===== src/rtl/usr_pkg.sv =====
// rtl/usr_pkg.sv - shared types and constants for the universal shift register family
//
// Holds the deserializer FSM state type, the USR mode encoding shared with
// the shift register itself, and the bit-counter width helper.
package usr_pkg;

  typedef enum logic [1:0] {
    IDLE   = 2'd0,
    DATA   = 2'd1,
    PARITY = 2'd2
  } deser_state_t;

  localparam logic [1:0] HOLD = 2'b00;
  localparam logic [1:0] SHR  = 2'b01;
  localparam logic [1:0] SHL  = 2'b10;
  localparam logic [1:0] LOAD = 2'b11;

  // Counter must be able to hold the value WIDTH itself (parity phase).
  function automatic int cnt_width(input int width);
    return $clog2(width + 1);
  endfunction

endpackage


===== src/rtl/usr_deser_shreg.sv =====
// rtl/usr_deser_shreg.sv - bidirectional shift register with enable and clear
//
// Ports:
//   clk, rst   : clock, synchronous active-high reset
//   en         : shift one bit this cycle
//   clr        : discard current contents (applied before any shift)
//   lsb_first  : 1 = shift right (s_in enters at MSB), 0 = shift left
//   s_in       : serial bit
//   q_next     : value the register takes on the next edge
module usr_deser_shreg #(
  parameter int WIDTH = 4
) (
  input  logic             clk,
  input  logic             rst,
  input  logic             en,
  input  logic             clr,
  input  logic             lsb_first,
  input  logic             s_in,
  output logic [WIDTH-1:0] q_next
);

  logic [WIDTH-1:0] q;
  logic [WIDTH-1:0] base;

  // The next value is exported so the word containing the final bit can be
  // captured on the same edge that shifts that bit in.
  always_comb begin
    base   = clr ? '0 : q;
    q_next = base;
    if (en) begin
      if (lsb_first) q_next = {s_in, base[WIDTH-1:1]};
      else           q_next = {base[WIDTH-2:0], s_in};
    end
  end

  always_ff @(posedge clk) begin
    if (rst) q <= '0;
    else     q <= q_next;
  end

endmodule


===== src/rtl/usr_deser.sv =====
// rtl/usr_deser.sv - serial-to-parallel receiver for USR serial outputs
//
// Optional feature macro: USR_DESER_PARITY_EN (even-parity bit after data).
//
// Ports:
//   clk, rst            : clock, synchronous active-high reset
//   s_in, s_valid       : serial bit and its qualifier
//   sync                : frame start, drops any partial word
//   lsb_first           : stream order, latched on the first bit of a word
//   p_out, p_valid      : assembled word and its valid flag
//   p_ready             : consumer accepts p_out
//   busy                : word partially received
//   overrun, clr_ovr    : sticky dropped-word flag and its clear
//   parity_err          : parity mismatch on current p_out (0 without parity)
module usr_deser
  import usr_pkg::*;
#(
  parameter int WIDTH = 4
) (
  input  logic             clk,
  input  logic             rst,
  input  logic             s_in,
  input  logic             s_valid,
  input  logic             sync,
  input  logic             lsb_first,
  output logic [WIDTH-1:0] p_out,
  output logic             p_valid,
  input  logic             p_ready,
  output logic             busy,
  output logic             overrun,
  input  logic             clr_ovr,
  output logic             parity_err
);

  localparam int CW = cnt_width(WIDTH);

  deser_state_t     state, state_n;
  logic [CW-1:0]    cnt, cnt_n;
  logic             dir_q, dir_n;
  logic             first;
  logic             complete;
  logic             shift_en;
  logic             shift_dir;
  logic [WIDTH-1:0] word;
  logic             drop;

  always_comb begin
    state_n  = state;
    cnt_n    = cnt;
    dir_n    = dir_q;
    first    = 1'b0;
    complete = 1'b0;
    if (sync) begin
      state_n = IDLE;
      cnt_n   = '0;
    end
    if (s_valid) begin
      // A bit arriving with sync, or from IDLE, starts a fresh word.
      if (sync || state == IDLE) begin
        first   = 1'b1;
        dir_n   = lsb_first;
        state_n = DATA;
        cnt_n   = CW'(1);
      end else if (state == DATA) begin
        if (cnt == CW'(WIDTH - 1)) begin
`ifdef USR_DESER_PARITY_EN
          state_n = PARITY;
          cnt_n   = CW'(WIDTH);
`else
          complete = 1'b1;
          state_n  = IDLE;
          cnt_n    = '0;
`endif
        end else begin
          cnt_n = cnt + CW'(1);
        end
      end else begin
        complete = 1'b1;
        state_n  = IDLE;
        cnt_n    = '0;
      end
    end
  end

  // The first bit must use the live lsb_first; dir_q is not loaded yet.
  assign shift_en  = s_valid && (first || state == DATA);
  assign shift_dir = first ? lsb_first : dir_q;
  assign drop      = complete && p_valid && !p_ready;
  assign busy      = (state != IDLE);

  usr_deser_shreg #(.WIDTH(WIDTH)) u_shreg (
    .clk       (clk),
    .rst       (rst),
    .en        (shift_en),
    .clr       (sync),
    .lsb_first (shift_dir),
    .s_in      (s_in),
    .q_next    (word)
  );

  always_ff @(posedge clk) begin
    if (rst) begin
      state   <= IDLE;
      cnt     <= '0;
      dir_q   <= 1'b0;
      p_out   <= '0;
      p_valid <= 1'b0;
      overrun <= 1'b0;
    end else begin
      state <= state_n;
      cnt   <= cnt_n;
      dir_q <= dir_n;
      if (complete && (!p_valid || p_ready)) begin
        p_out   <= word;
        p_valid <= 1'b1;
      end else if (p_valid && p_ready) begin
        p_valid <= 1'b0;
      end
      if (drop)         overrun <= 1'b1;
      else if (clr_ovr) overrun <= 1'b0;
    end
  end

`ifdef USR_DESER_PARITY_EN
  // In PARITY the register is not shifting, so word holds the data bits.
  always_ff @(posedge clk) begin
    if (rst) begin
      parity_err <= 1'b0;
    end else if (complete && (!p_valid || p_ready)) begin
      parity_err <= (^word) ^ s_in;
    end
  end
`else
  assign parity_err = 1'b0;
`endif

endmodule


===== config.mk =====
export PLATFORM = ihp-sg13g2
export DESIGN_NAME = usr_deser
export DESIGN_NICKNAME = d
export VERILOG_FILES = /design/src/rtl/usr_pkg.sv /design/src/rtl/usr_deser_shreg.sv /design/src/rtl/usr_deser.sv
export SDC_FILE = /design/constraint.sdc
export NUM_CORES = 1
export LEC_CHECK = 0
export ABC_AREA = 0
export BUFFER_PORTS_ARGS = -buffer_cell sg13g2_buf_2
export CORE_AREA = 30 30 93 96
export DETAILED_ROUTE_END_ITERATION = 16
export DIE_AREA = 0 0 123 126
export PLACE_DENSITY_LB_ADDON = 0.15
export SLEW_MARGIN = 20
export SYNTH_ARGS = -nofsm -noshare
export SYNTH_HDL_FRONTEND = slang
export SYNTH_SLANG_ARGS = --single-unit

===== constraint.sdc =====
create_clock -name clk -period 0.9 [get_ports clk]
set_clock_uncertainty 0.05 [all_clocks]
set_input_delay 0.045 -clock clk [delete_from_list [all_inputs] [get_ports clk]]
set_output_delay 0.045 -clock clk [all_outputs]
set_load 0.03 [all_outputs]

# Yosys cells after proc, flatten, opt, wreduce, memory -nomap -nowiden

Index checks and enable logic that the tools add are counted.

Flip-flop bits (word level): 16
Output and inout bits: 8
Logic and storage cells: 50

Add/sub/neg operators: 1
Equality and inequality tests: 2
Mux-type cells: 24
Reductions and logical operators: 16

Operator list:

| operator              | number |
|---|---|
| $mux W3               | 5 |
| $mux W4               | 3 |
| $mux W1               | 11 |
| $mux W2               | 5 |
| $reduce_bool A2 Y1    | 4 |
| $logic_and A1 B1 Y1   | 5 |
| $add A3 B1 Y3 const B | 1 |
| $eq A3 B2 Y1 const B  | 1 |
| $logic_or A1 B1 Y1    | 3 |
| $eq A2 B1 Y1 const B  | 1 |
| $logic_not A1 Y1      | 2 |
| $logic_not A2 Y1      | 1 |
| $reduce_and A2 Y1     | 1 |

# Depth between registers and ports, before layout

Gate-level depths: netlist of the first run.

Word-level depth: 8
Mapped depth: 6

# Modules after synthesis

From an unflattened synthesis of the first run, not the netlist that was laid out.

Cells, all modules: 92
Area, all modules: 1554.9 um^2

By module, submodules not included:

| module          | times used | cells each | area each (um^2) | seq. area each (um^2) |
|---|---|---|---|---|
| usr_deser       | 1          | 62         | 1097.7           | 587.9 |
| usr_deser_shreg | 1          | 30         | 457.2            | 196.0 |

# Worst setup path after synthesis of the first run

OpenSTA, ideal clock, no wires.

Kind: reg2reg
Start point: reg state[1]
End point: reg p_out[0]
Setup time: 129 ps
Arrival time: 819 ps
Required time: 721 ps
Slack: -99 ps
Stages on the path, launching flop included: 7
Buffers on the path: 1
Period minus slack after synthesis: 999 ps
Cells stage by stage: dfrbpq_1 -> or2_1 -> buf_8 -> a21oi_2 -> a21o_1 -> a221oi_1 -> a21oi_1

Word-level cells in the longest chain between the ends: 7
Elaborated cells on any way between the ends: 14
Classes of those cells: 1 x eq/ne; 8 x mux; 5 x reduce/logical

Ends and longest elaborated chain:

| item                                           | line                                   | text |
|---|---|---|
| start, declared                                | usr_deser.sv:37                        | `deser_state_t state, state_n;` |
| start signal, assigned                         | usr_deser.sv:110                       | `state <= state_n;` |
| $logic_not A2 Y1                               | usr_deser.sv:59                        | `if (sync \|\| state == IDLE) begin` |
| $logic_or A1 B1 Y1                             | usr_deser.sv:59                        |  |
| $mux W1                                        | usr_deser.sv:59                        |  |
| $mux W1                                        | usr_deser.sv:57                        | `if (s_valid) begin` |
| $mux W1 or $logic_or A1 B1 Y1 (tied branches)  | usr_deser.sv:87, usr_deser.sv:86       |  |
| $mux W4 or $logic_and A1 B1 Y1 (tied branches) | usr_deser_shreg.sv:31, usr_deser.sv:86 |  |
| $mux W4                                        | usr_deser_shreg.sv:30                  | `if (en) begin` |
| end signal, assigned                           | usr_deser.sv:114                       | `p_out <= word;` |
| end, declared                                  | usr_deser.sv:26                        | `output logic [WIDTH-1:0] p_out,` |

Parallel ways exist; a longest one is shown, timed or not.
A chain may end at the register's enable or synchronous reset.

# Final worst setup path of the first run

Start point: reg state[1]
End point: reg p_out[1]

Same word-level chain as after synthesis.

==> key figures, run 1 <==
Detailed routing
  • Vias per std cell: 5.10
  • Antenna Nets Post-Route: 0
  • Routed wl Metal3: around 1300 µm
  • DRC violations left: 0
  • Vias: 847
  • Routed WL per cell: 19.6 µm
  • Drt pass-1 iters: 4
  • Initial DRC Count: 51
  • Metal4 WL: between 40 and 50 µm
  • Final WL: 3260 µm
  • DRT Metal2 WL: 1930 µm

Synth
  • Post-synth top cells: dfrbpq_1, nor2_1, a21oi_1
  • Synth Flop Type: dfrbpq_1
  • Cell count after synthesis: 103
  • Avg Cell Area, Syn: between 15 and 20 µm²
  • Synth area leader: dfrbpq_1
  • Count leader, synth: dfrbpq_1
  • Synth warnings: 1
  • Register bit total from synthesis: 16
  • Top post-synthesis cells by area: dfrbpq_1, a21oi_1, nor2_1, a21o_1, nor2b_1
  • Seq/Total Area, Yosys: 49.3%
  • Yosys top cell area share: about half
  • Post-synth cell types: 27
  • Synth Cell Area: 1590 µm²

Floorplan
  • Initial core utilization: 39.6%
  • DIE AREA: around 15,000 µm²
  • Die W: 123 µm
  • Row count: 17
  • Total core area: about 4000 µm²
  • Tapcells: 0
  • IO Pins: 16
  • Die Ht: 126 µm

Global route
  • GRT overflow: 0
  • Via count of the first global-routing pass: 881
  • Antenna violations before repair: 0
  • Metal3 usage: 4.48%
  • Grt Metal2 use: 8.34%
  • GRT Resource Usage Total: under 10%
  • First-pass GRT wire length: 5210 µm
  • Metal4 global-route usage: 0%
  • Grt peak-use layer: Metal2
  • Pin count of the biggest net entering global routing: 9

Critical path
  • Critical Path RT: 0.93 ns
  • Worst Path Max Fanout: 6
  • Crit path launch type: flop
  • Critical path startpoint: state[1]$_SDFF_PP0_
  • Reg2reg setup slack: -0.13 ns
  • Worst r2r dst: p_out[1]$_SDFFE_PP0P_
  • R2r startpoint: state[1]$_SDFF_PP0_
  • CP endpoint kind: flop
  • Crit Path Category: reg -> reg
  • Worst EP arrival: 1.06 ns
  • Reg2reg path depth: 5

Placement
  • Dpl ws: -0.131 ns
  • Area after DPL: 2000 µm²
  • Hpwl dp: 2600 µm
  • Placer Congestion: about 0.48
  • IO Port Bufs: 14

Outcome
  • Status: complete, but fails checks
  • Violated checks: negative setup slack

Clock tree
  • CTS clk-pin slew, worst paths: 0.06 ns
  • CTS Hold Buffers Added: 0
  • Clock Tree Root: buf_2
  • Worst-Skew Late Latency: 0.19 ns
  • H-tree levels: 2
  • CTS max path bufs: 2
  • # clock sinks: 16
  • CTS buffer count: 5
  • CTS tree: built

STA
  • RSZ-0062 raised after global routing: yes
  • Peak Freq: 0.970 GHz
  • Max-slew violation count: 0
  • Slew margin rel.: 92.7%
  • Final worst setup slack: -0.131 ns
  • Max-fanout violation count: 0
  • Worst Tran Pin Value: approximately 0.18 ns
  • WHS: about 0.027 ns
  • Final period util: 115%
  • Endpoints failing setup: 8
  • Final min period: 1.03 ns
  • Number of hold violations in the final report: 0

Finish
  • Final instance area: between 2000 and 2500 µm²
  • Synth-to-Final Area Change: 34.2%
  • Fraction of final layout cells sized beyond drive strength 1: 25.3%
  • N_diodes: 0
  • Fillers: 256
  • # nets final: 173

Power
  • Sequential fraction of design power: 68.7%
  • Sw Pwr: 252 µW
  • Switching Share: 17.7%
  • Pwr per Cell Area: around 670 nW/µm²
  • Int Power: 1.17 mW
  • Peak VDD IR: 4.94 mV
  • Combinational cell fraction of total power: around 8.7%
  • Clock share of power: 22.6%
  • Leak: ~120 nW
  • Design Power: 1.43 mW

Hold path
  • Hold Path End: overrun$_SDFFE_PP0P_
  • Worst hold stages: 4
  • Worst hold path class: in -> reg
  • Hold_sp: clr_ovr

Run
  • Max Cap Viol: 0
## metrics by stage
step | cells | TNS, ns | utilization, %
after global routing | 166 | -1.29 | 53.2
after floorplan | 118 | -0.525 | -
final | 166 | -0.791 | 53.2
after CTS | 165 | -0.729 | 52.1
after detailed placement | 156 | -0.819 | 49.8
after global placement | 156 | -0.658 | 49.8
## per-layer routing
layer	share of wire, %	up-vias
Metal1	-	470
Metal2	59	369
Metal5	0	-
Metal3	39	8
Metal4	1.3	0
## how the worst max path moves through the flow
| stage | to | slack, ns | cells past startpoint |
|---|---|---|---|
| after floorplan | p_out[0]$_SDFFE_PP0P_ | -0.09 | 6 |
| after global placement | p_out[0]$_SDFFE_PP0P_ | -0.11 | 5 |
| after detailed placement | p_out[0]$_SDFFE_PP0P_ | -0.13 | 5 |
| after CTS | p_out[1]$_SDFFE_PP0P_ | -0.12 | 5 |
| after global routing | p_out[0]$_SDFFE_PP0P_ | -0.19 | 5 |
| final | p_out[1]$_SDFFE_PP0P_ | -0.13 | 5 |
## worst max-delay path: stages, from the launching register on
cell and delay [ns]:
dfrbpq_2 0.20, or2_2 0.17, a21o_2 0.17, o21ai_1 0.10
nand3_1 0.10, a21o_1 0.12
## registers in the layout, summed over array words and instances, names as in the netlist
signal     flops
state          2
u_shreg.q      4
dir_q          1
overrun        1
p_out          4
cnt            3
p_valid        1
## cells in the final DEF (no fill, tap or decap), types with 2 or more instances in the layout
cell type,count
tiehi,16
nand2_1,4
and3_1,2
nor2b_1,7
buf_1,28
o21ai_1,8
dfrbpq_2,3
a21oi_1,7
dfrbpq_1,13
nor3_1,5
buf_2,23
inv_1,5
a21o_1,5
nand3_1,5
nand2_2,2
a21oi_2,4
nor3_2,3
nor2_1,10
## power by group through the flow
stage | combinational [mW] | clock (mW) | sequential [mW]
floorplan | 0.0729 | 0 | 0.993
global placement | 0.115 | 0 | 0.994
detailed placement | 0.116 | 0 | 0.994
CTS | 0.119 | 0.331 | 0.979
global route | 0.139 | 0.357 | 0.979
finish | 0.124 | 0.322 | 0.980
## what timing repair did
| action | CTS | global route |
|---|---|---|
| setup endpoints to repair | 10 | 12 |
| gates resized for setup | 5 | 10 |
| setup buffers | 1 | 1 |
| pin swaps | 4 | 8 |
## layout make-up
class	count	area, µm²	area share [%]
clock buffers	8	67.1	3.15
inverters	6	34.5	1.62
flip-flops and latches	16	789	37.0
repair buffers	44	359	16.8
multi-input cells	75	760	35.6
tie cells	17	123	5.78
## kinds of logic (layout without fill, tap and decap cells)
| logic type | count (synthesis) | in the layout | share of synthesized area, % |
|---|---|---|---|
| AND/OR/NAND/NOR | 48 | 48 | 27.3 |
| AO/OA/AOI/OAI | 27 | 27 | 17.6 |
| flip-flops | 16 | 16 | 49.3 |
| buffers and inverters | 10 | 58 | 4.91 |
| other | 2 | 17 | 0.913 |
(Power assumes the default switching activity.)
==> inputs of run 2 (changes only) <==
--- a/constraint.sdc
+++ b/constraint.sdc
@@ -3,3 +3,3 @@
 set_input_delay 0.045 -clock clk [delete_from_list [all_inputs] [get_ports clk]]
 set_output_delay 0.045 -clock clk [all_outputs]
-set_load 0.03 [all_outputs]
+set_load 0.1 [all_outputs]
==> key figures, run 2 (synthesized netlist as in run 1, its figures left out) <==
Power
  • Design Power: 1.45 mW (+1.4%)
  • Sequential fraction of design power: 67.8% (-0.9 points)
  • Int Power: 1.18 mW (+0.23%)
  • Clock share of power: 21.2% (-1.4 points)
  • Sw Pwr: 269 µW (+6.6%)
  • Peak VDD IR: 7.94 mV (+61%)
  • Combinational cell fraction of total power: 11.0% (+2.3 points)
  • Pwr per Cell Area: 655 nW/µm² (-2.0%)
  • Switching Share: 18.6% (+0.92 points)
  • Leak: 121 nW (-1.3%)

Placement
  • Placer Congestion: 0.488 (+1.6%)
  • Dpl ws: -0.143 ns (-0.0119 ns)
  • Hpwl dp: 2610 µm (+0.33%)
  • IO Port Bufs: 14 (unchanged)
  • Post-Place Cells: 152 (-2.6%)

Global route
  • GRT overflow: 0 (unchanged)
  • Grt peak-use layer: Metal2
  • Via count of the first global-routing pass: 849 (-3.6%)
  • Metal3 usage: 4.23% (-0.25 points)
  • First-pass GRT wire length: 5410 µm (+4.0%)
  • Pin count of the biggest net entering global routing: 9 (unchanged)
  • Metal4 global-route usage: 0% (unchanged)
  • Antenna violations before repair: 0 (unchanged)
  • Grt Metal2 use: 9.11% (+0.78 points)
  • GRT Resource Usage Total: 3.18% (+0.097 points)

Critical path
  • Buf/Inv on CP: 1 (+1)
  • CP peak stage delay: 0.21 ns (about the same)
  • Slowest CP cell: dfrbpq_2
  • Worst EP arrival: 1.11 ns (+0.05 ns)
  • Critical Path RT: 0.93 ns (about the same)
  • Crit path launch type: flop
  • Worst Path Max Fanout: 4 (-2)
  • Critical Path, Cell by Cell: buf_1 -> and2_2 -> a21oi_2 -> or3_1 -> and3_1 -> a21o_1
  • Crit Path Category: reg -> reg
  • CP endpoint kind: flop
  • Cell family with most CP delay: simple AND/OR/NAND/NOR gates

Detailed routing
  • DRC violations left: 0 (unchanged)
  • Drt pass-1 iters: 4 (unchanged)
  • Final WL: 3610 µm (+11%)
  • Vias: 899 (+6.1%)
  • Initial DRC Count: 63 (+24%)
  • Routed WL per cell: 21.5 µm (+9.5%)
  • Vias per std cell: 5.35 (+4.9%)
  • Antenna Nets Post-Route: 0 (unchanged)

Floorplan
  • Row count: 17 (unchanged)
  • Die W: 123 µm (unchanged)
  • IO Pins: 16 (unchanged)
  • DIE AREA: 15,500 µm² (unchanged)
  • Tapcells: 0 (unchanged)
  • Die Ht: 126 µm (unchanged)
  • Total core area: 4010 µm² (unchanged)
  • Initial core utilization: 39.6% (unchanged)

STA
  • Endpoints failing setup: 13 (+5)
  • Final worst setup slack: -0.184 ns (-0.0533 ns)
  • Final min period: 1.08 ns (+0.0533 ns)
  • Post-route setup TNS: -1.35 ns (-0.556 ns)
  • Slew margin rel.: 91.3% (-1.4 points)
  • Final period util: 120% (+5.9 points)
  • Peak Freq: 0.923 GHz (-4.9%)
  • Worst Tran Pin Value: 0.218 ns (+0.0345 ns)
  • Max-slew violation count: 0 (unchanged)
  • WHS: 0.0357 ns (+0.00912 ns)
  • Max-fanout violation count: 0 (unchanged)
  • Number of hold violations in the final report: 0 (unchanged)
  • RSZ-0062 raised after global routing: yes

Finish
  • Synth-to-Final Area Change: 38.8%
  • Commonest non-fill, non-tap cells in the layout: buf_1, buf_2, tiehi
  • Multi-input logic area: 760 µm² (unchanged)
  • Register area: 789 µm² (unchanged)
  • # nets final: 176 (+1.7%)
  • N_diodes: 0 (unchanged)
  • Most common cell after layout, fill and taps aside: buf_1
  • Non-filler instance count after layout: 168 (+1.2%)
  • Fillers: 246 (-3.9%)
  • Fraction of final layout cells sized beyond drive strength 1: 25.6% (+0.29 points)
  • Largest registers: p_out x4, u_shreg.q x4, cnt x3

Clock tree
  • CTS max path bufs: 2 (unchanged)
  • CTS buffer count: 5 (unchanged)
  • CTS tree: built
  • Clock Tree Root: buf_2
  • H-tree levels: 2 (unchanged)
  • Worst-Skew Late Latency: 0.19 ns (about the same)
  • # clock sinks: 16 (unchanged)
  • CTS clk-pin slew, worst paths: 0.06 ns (about the same)

Hold path
  • Worst hold path class: in -> reg

Outcome
  • Status: complete, but fails checks
  • Violated checks: negative setup slack

Run
  • Max Cap Viol: 0 (unchanged)
-- run 2: timing repair --
item / CTS / global route
hold endpoints to repair: 3 / 0
endpoints found under the setup margin: 10 / 14
gates resized for setup: 7 / 13
pin swaps: 6 / 7
setup buffers: 4 / 4
hold buffers: 2 / 0
-- run 2: stage by stage --
stage | area, µm² | util [%]
finish | 2210 | 55.0
global route | 2210 | 55.0
CTS | 2120 | 52.8
detailed placement | 1960 | 49.0
global placement | 1960 | 49.0
floorplan | 1700 | -
-- run 2: final timing paths --
path	cells after the start	endpoint	slack (ns)	startpoint
worst max-delay path	6	p_out[1]$_SDFFE_PP0P_	-0.18	state[0]$_SDFF_PP0_
worst min-delay path	4	overrun$_SDFFE_PP0P_	0.04	clr_ovr
worst max register to register	6	p_out[1]$_SDFFE_PP0P_	-0.18	state[0]$_SDFF_PP0_
worst min register to register	2	overrun$_SDFFE_PP0P_	0.28	overrun$_SDFFE_PP0P_
-- run 2: area by class of cell --
cell class	count	share of cell area (%)
multi-input combinational	75	34.5
clock buffer	7	2.71
inverter	6	1.56
tie	17	5.59
timing repair buffer	47	19.9
sequential	16	35.8
-- run 2: metal layers --
metal / vias to the layer above / wire, µm / share of wire (%)
Metal5: - / 0 / 0
Metal4: 0 / 72 / 2.0
Metal3: 16 / 1310 / 36
Metal2: 405 / 2230 / 62
Metal1: 478 / - / -
-- run 2: worst min-delay path: cells and delay by family --
kind            cells  cell delay (ns)
compound gates      1             0.08
buf+inv             2             0.08
simple gates        1             0.04
-- run 2: power by group through the flow --
| stage | combinational, mW | sequential, mW | clock (mW) |
|---|---|---|---|
| after global routing | 0.171 | 0.979 | 0.345 |
| after global placement | 0.122 | 0.994 | 0 |
| after CTS | 0.138 | 0.979 | 0.316 |
| final | 0.159 | 0.980 | 0.307 |
| after floorplan | 0.0851 | 0.994 | 0 |
| after detailed placement | 0.123 | 0.994 | 0 |
==> inputs of run 3 (changes only) <==
SETUP_SLACK_MARGIN = 0.02   (was unset)
==> key figures, run 3 (synthesized netlist as in run 1, its figures left out) <==
Power
  • Combinational cell fraction of total power: 10.9% (about the same)
  • Switching Share: 18.5% (-0.079 points)
  • Int Power: 1.18 mW (about the same)
  • Leak: 122 nW (+0.61%)
  • Pwr per Cell Area: 656 nW/µm² (+0.14%)
  • Peak VDD IR: 7.94 mV (about the same)
  • Sw Pwr: 267 µW (-0.54%)
  • Sequential fraction of design power: 67.9% (about the same)
  • Clock share of power: 21.2% (about the same)

STA
  • Worst Tran Pin Value: 0.218 ns (unchanged)
  • Endpoints failing setup: 12 (-1)
  • Slew margin rel.: 91.3% (unchanged)
  • Final min period: 1.08 ns (-0.00363 ns)
  • WHS: 0.0356 ns (-0.0000777 ns)
  • RSZ-0062 raised after global routing: yes
  • Number of hold violations in the final report: 0 (unchanged)
  • Peak Freq: 0.926 GHz (+0.34%)
  • Final period util: 120% (-0.40 points)
  • Final worst setup slack: -0.180 ns (+0.00363 ns)
  • Max-fanout violation count: 0 (unchanged)
  • Max-slew violation count: 0 (unchanged)

Placement
  • Placer Congestion: 0.488 (unchanged)
  • Hpwl dp: 2610 µm (unchanged)
  • Dpl ws: -0.143 ns (unchanged)
  • IO Port Bufs: 14 (unchanged)

Clock tree
  • CTS tree: built
  • H-tree levels: 2 (unchanged)
  • CTS max path bufs: 2 (unchanged)
  • Worst-Skew Late Latency: 0.19 ns (about the same)
  • # clock sinks: 16 (unchanged)
  • CTS buffer count: 5 (unchanged)
  • CTS clk-pin slew, worst paths: 0.06 ns (about the same)
  • Clock Tree Root: buf_2

Critical path
  • Worst r2r dst: p_out[1]$_SDFFE_PP0P_
  • Worst Path Max Fanout: 4 (unchanged)
  • Critical Path RT: 0.93 ns (about the same)
  • Critical path startpoint: state[0]$_SDFF_PP0_
  • CP endpoint kind: flop
  • Crit Path Category: reg -> reg
  • Reg2reg path depth: 6 (unchanged)
  • R2r startpoint: state[0]$_SDFF_PP0_
  • Worst EP arrival: 1.11 ns (about the same)
  • End of the critical path: p_out[1]$_SDFFE_PP0P_
  • Crit path launch type: flop
  • Reg2reg setup slack: -0.18 ns (about the same)

Detailed routing
  • Vias per std cell: 5.40 (+0.82%)
  • Final WL: 3590 µm (-0.39%)
  • DRC violations left: 0 (unchanged)
  • Vias: 901 (+0.22%)
  • Initial DRC Count: 53 (-16%)
  • Routed WL per cell: 21.5 µm (+0.21%)
  • Antenna Nets Post-Route: 0 (unchanged)
  • Drt pass-1 iters: 4 (unchanged)

Global route
  • First-pass GRT wire length: 5410 µm (unchanged)
  • Antenna violations before repair: 0 (unchanged)
  • GRT Resource Usage Total: 3.18% (unchanged)
  • GRT overflow: 0 (unchanged)
  • Pin count of the biggest net entering global routing: 9 (unchanged)
  • Via count of the first global-routing pass: 849 (unchanged)

Floorplan
  • Initial core utilization: 39.6% (unchanged)
  • Tapcells: 0 (unchanged)
  • Die W: 123 µm (unchanged)
  • IO Pins: 16 (unchanged)
  • DIE AREA: 15,500 µm² (unchanged)
  • Die Ht: 126 µm (unchanged)
  • Row count: 17 (unchanged)
  • Total core area: 4010 µm² (unchanged)

Finish
  • N_diodes: 0 (unchanged)
  • # nets final: 175 (-0.57%)
  • Commonest non-fill, non-tap cells in the layout: buf_1, buf_2, tiehi
  • Most common cell after layout, fill and taps aside: buf_1
  • Synth-to-Final Area Change: 38.5%
  • Largest registers: p_out x4, u_shreg.q x4, cnt x3
  • Fraction of final layout cells sized beyond drive strength 1: 26.3% (+0.75 points)

Hold path
  • Worst hold path class: in -> reg
  • Worst hold stages: 4 (unchanged)

Outcome
  • Status: complete, but fails checks
  • Violated checks: negative setup slack

Run
  • Max Cap Viol: 0 (unchanged)
-- run 3: metrics by stage --
step                      util, %  total power [mW]  TNS [ns]  std cells  instance area, µm²
after global placement       49.0              1.12    -0.720        152                1960
after floorplan                 -              1.08    -0.803        118                1700
final                        54.9              1.44     -1.30        167                2200
after CTS                    52.9              1.43    -0.879        164                2120
after detailed placement     49.0              1.12    -0.806        152                1960
after global routing         54.9              1.50     -2.08        167                2200
-- run 3: routing by layer --
| layer | up-vias | wire, µm | track usage, % |
|---|---|---|---|
| Metal5 | - | 0 | 0 |
| Metal4 | 0 | 79 | 0 |
| Metal3 | 21 | 1300 | 4.23 |
| Metal2 | 402 | 2210 | 9.11 |
| Metal1 | 478 | - | - |
-- run 3: timing repair --
item,CTS,global route
hold endpoints to repair,3,0
gates resized for setup,8,13
setup buffers,4,4
hold buffers,2,0
pin swaps,6,9
endpoints found under the setup margin,13,14
-- run 3: cell type report --
type                    instances  area, µm²
clock buffers                   7       59.9
repair buffers                 46        434
flip-flops and latches         16        789
multi-input cells              75        760
inverters                       6       34.5
fillers                       244       1810
tie cells                      17        123
-- run 3: how the worst min path moves through the flow --
stage	from	to	slack [ns]
final	clr_ovr	overrun$_SDFFE_PP0P_	0.04
after floorplan	sync	state[1]$_SDFF_PP0_	0.06
after detailed placement	sync	state[1]$_SDFF_PP0_	0.16
after global placement	rst	u_shreg.q[0]$_SDFF_PP0_	0.15
after global routing	clr_ovr	overrun$_SDFFE_PP0P_	0.03
after CTS	clr_ovr	overrun$_SDFFE_PP0P_	0.03
-- run 3: power by group through the flow --
stage | combinational [mW] | sequential [mW] | clock [mW]
final | 0.158 | 0.980 | 0.306
after global routing | 0.171 | 0.979 | 0.345
after detailed placement | 0.123 | 0.994 | 0
after global placement | 0.122 | 0.994 | 0
after CTS | 0.138 | 0.979 | 0.316
after floorplan | 0.0851 | 0.994 | 0
-- run 3: critical path, cell delays in order, from the launching register on --
cell,delay [ns]
dfrbpq_2,0.20
buf_1,0.09
and2_2,0.13
a21oi_2,0.09
or3_1,0.21
and3_1,0.11
a21o_1,0.10
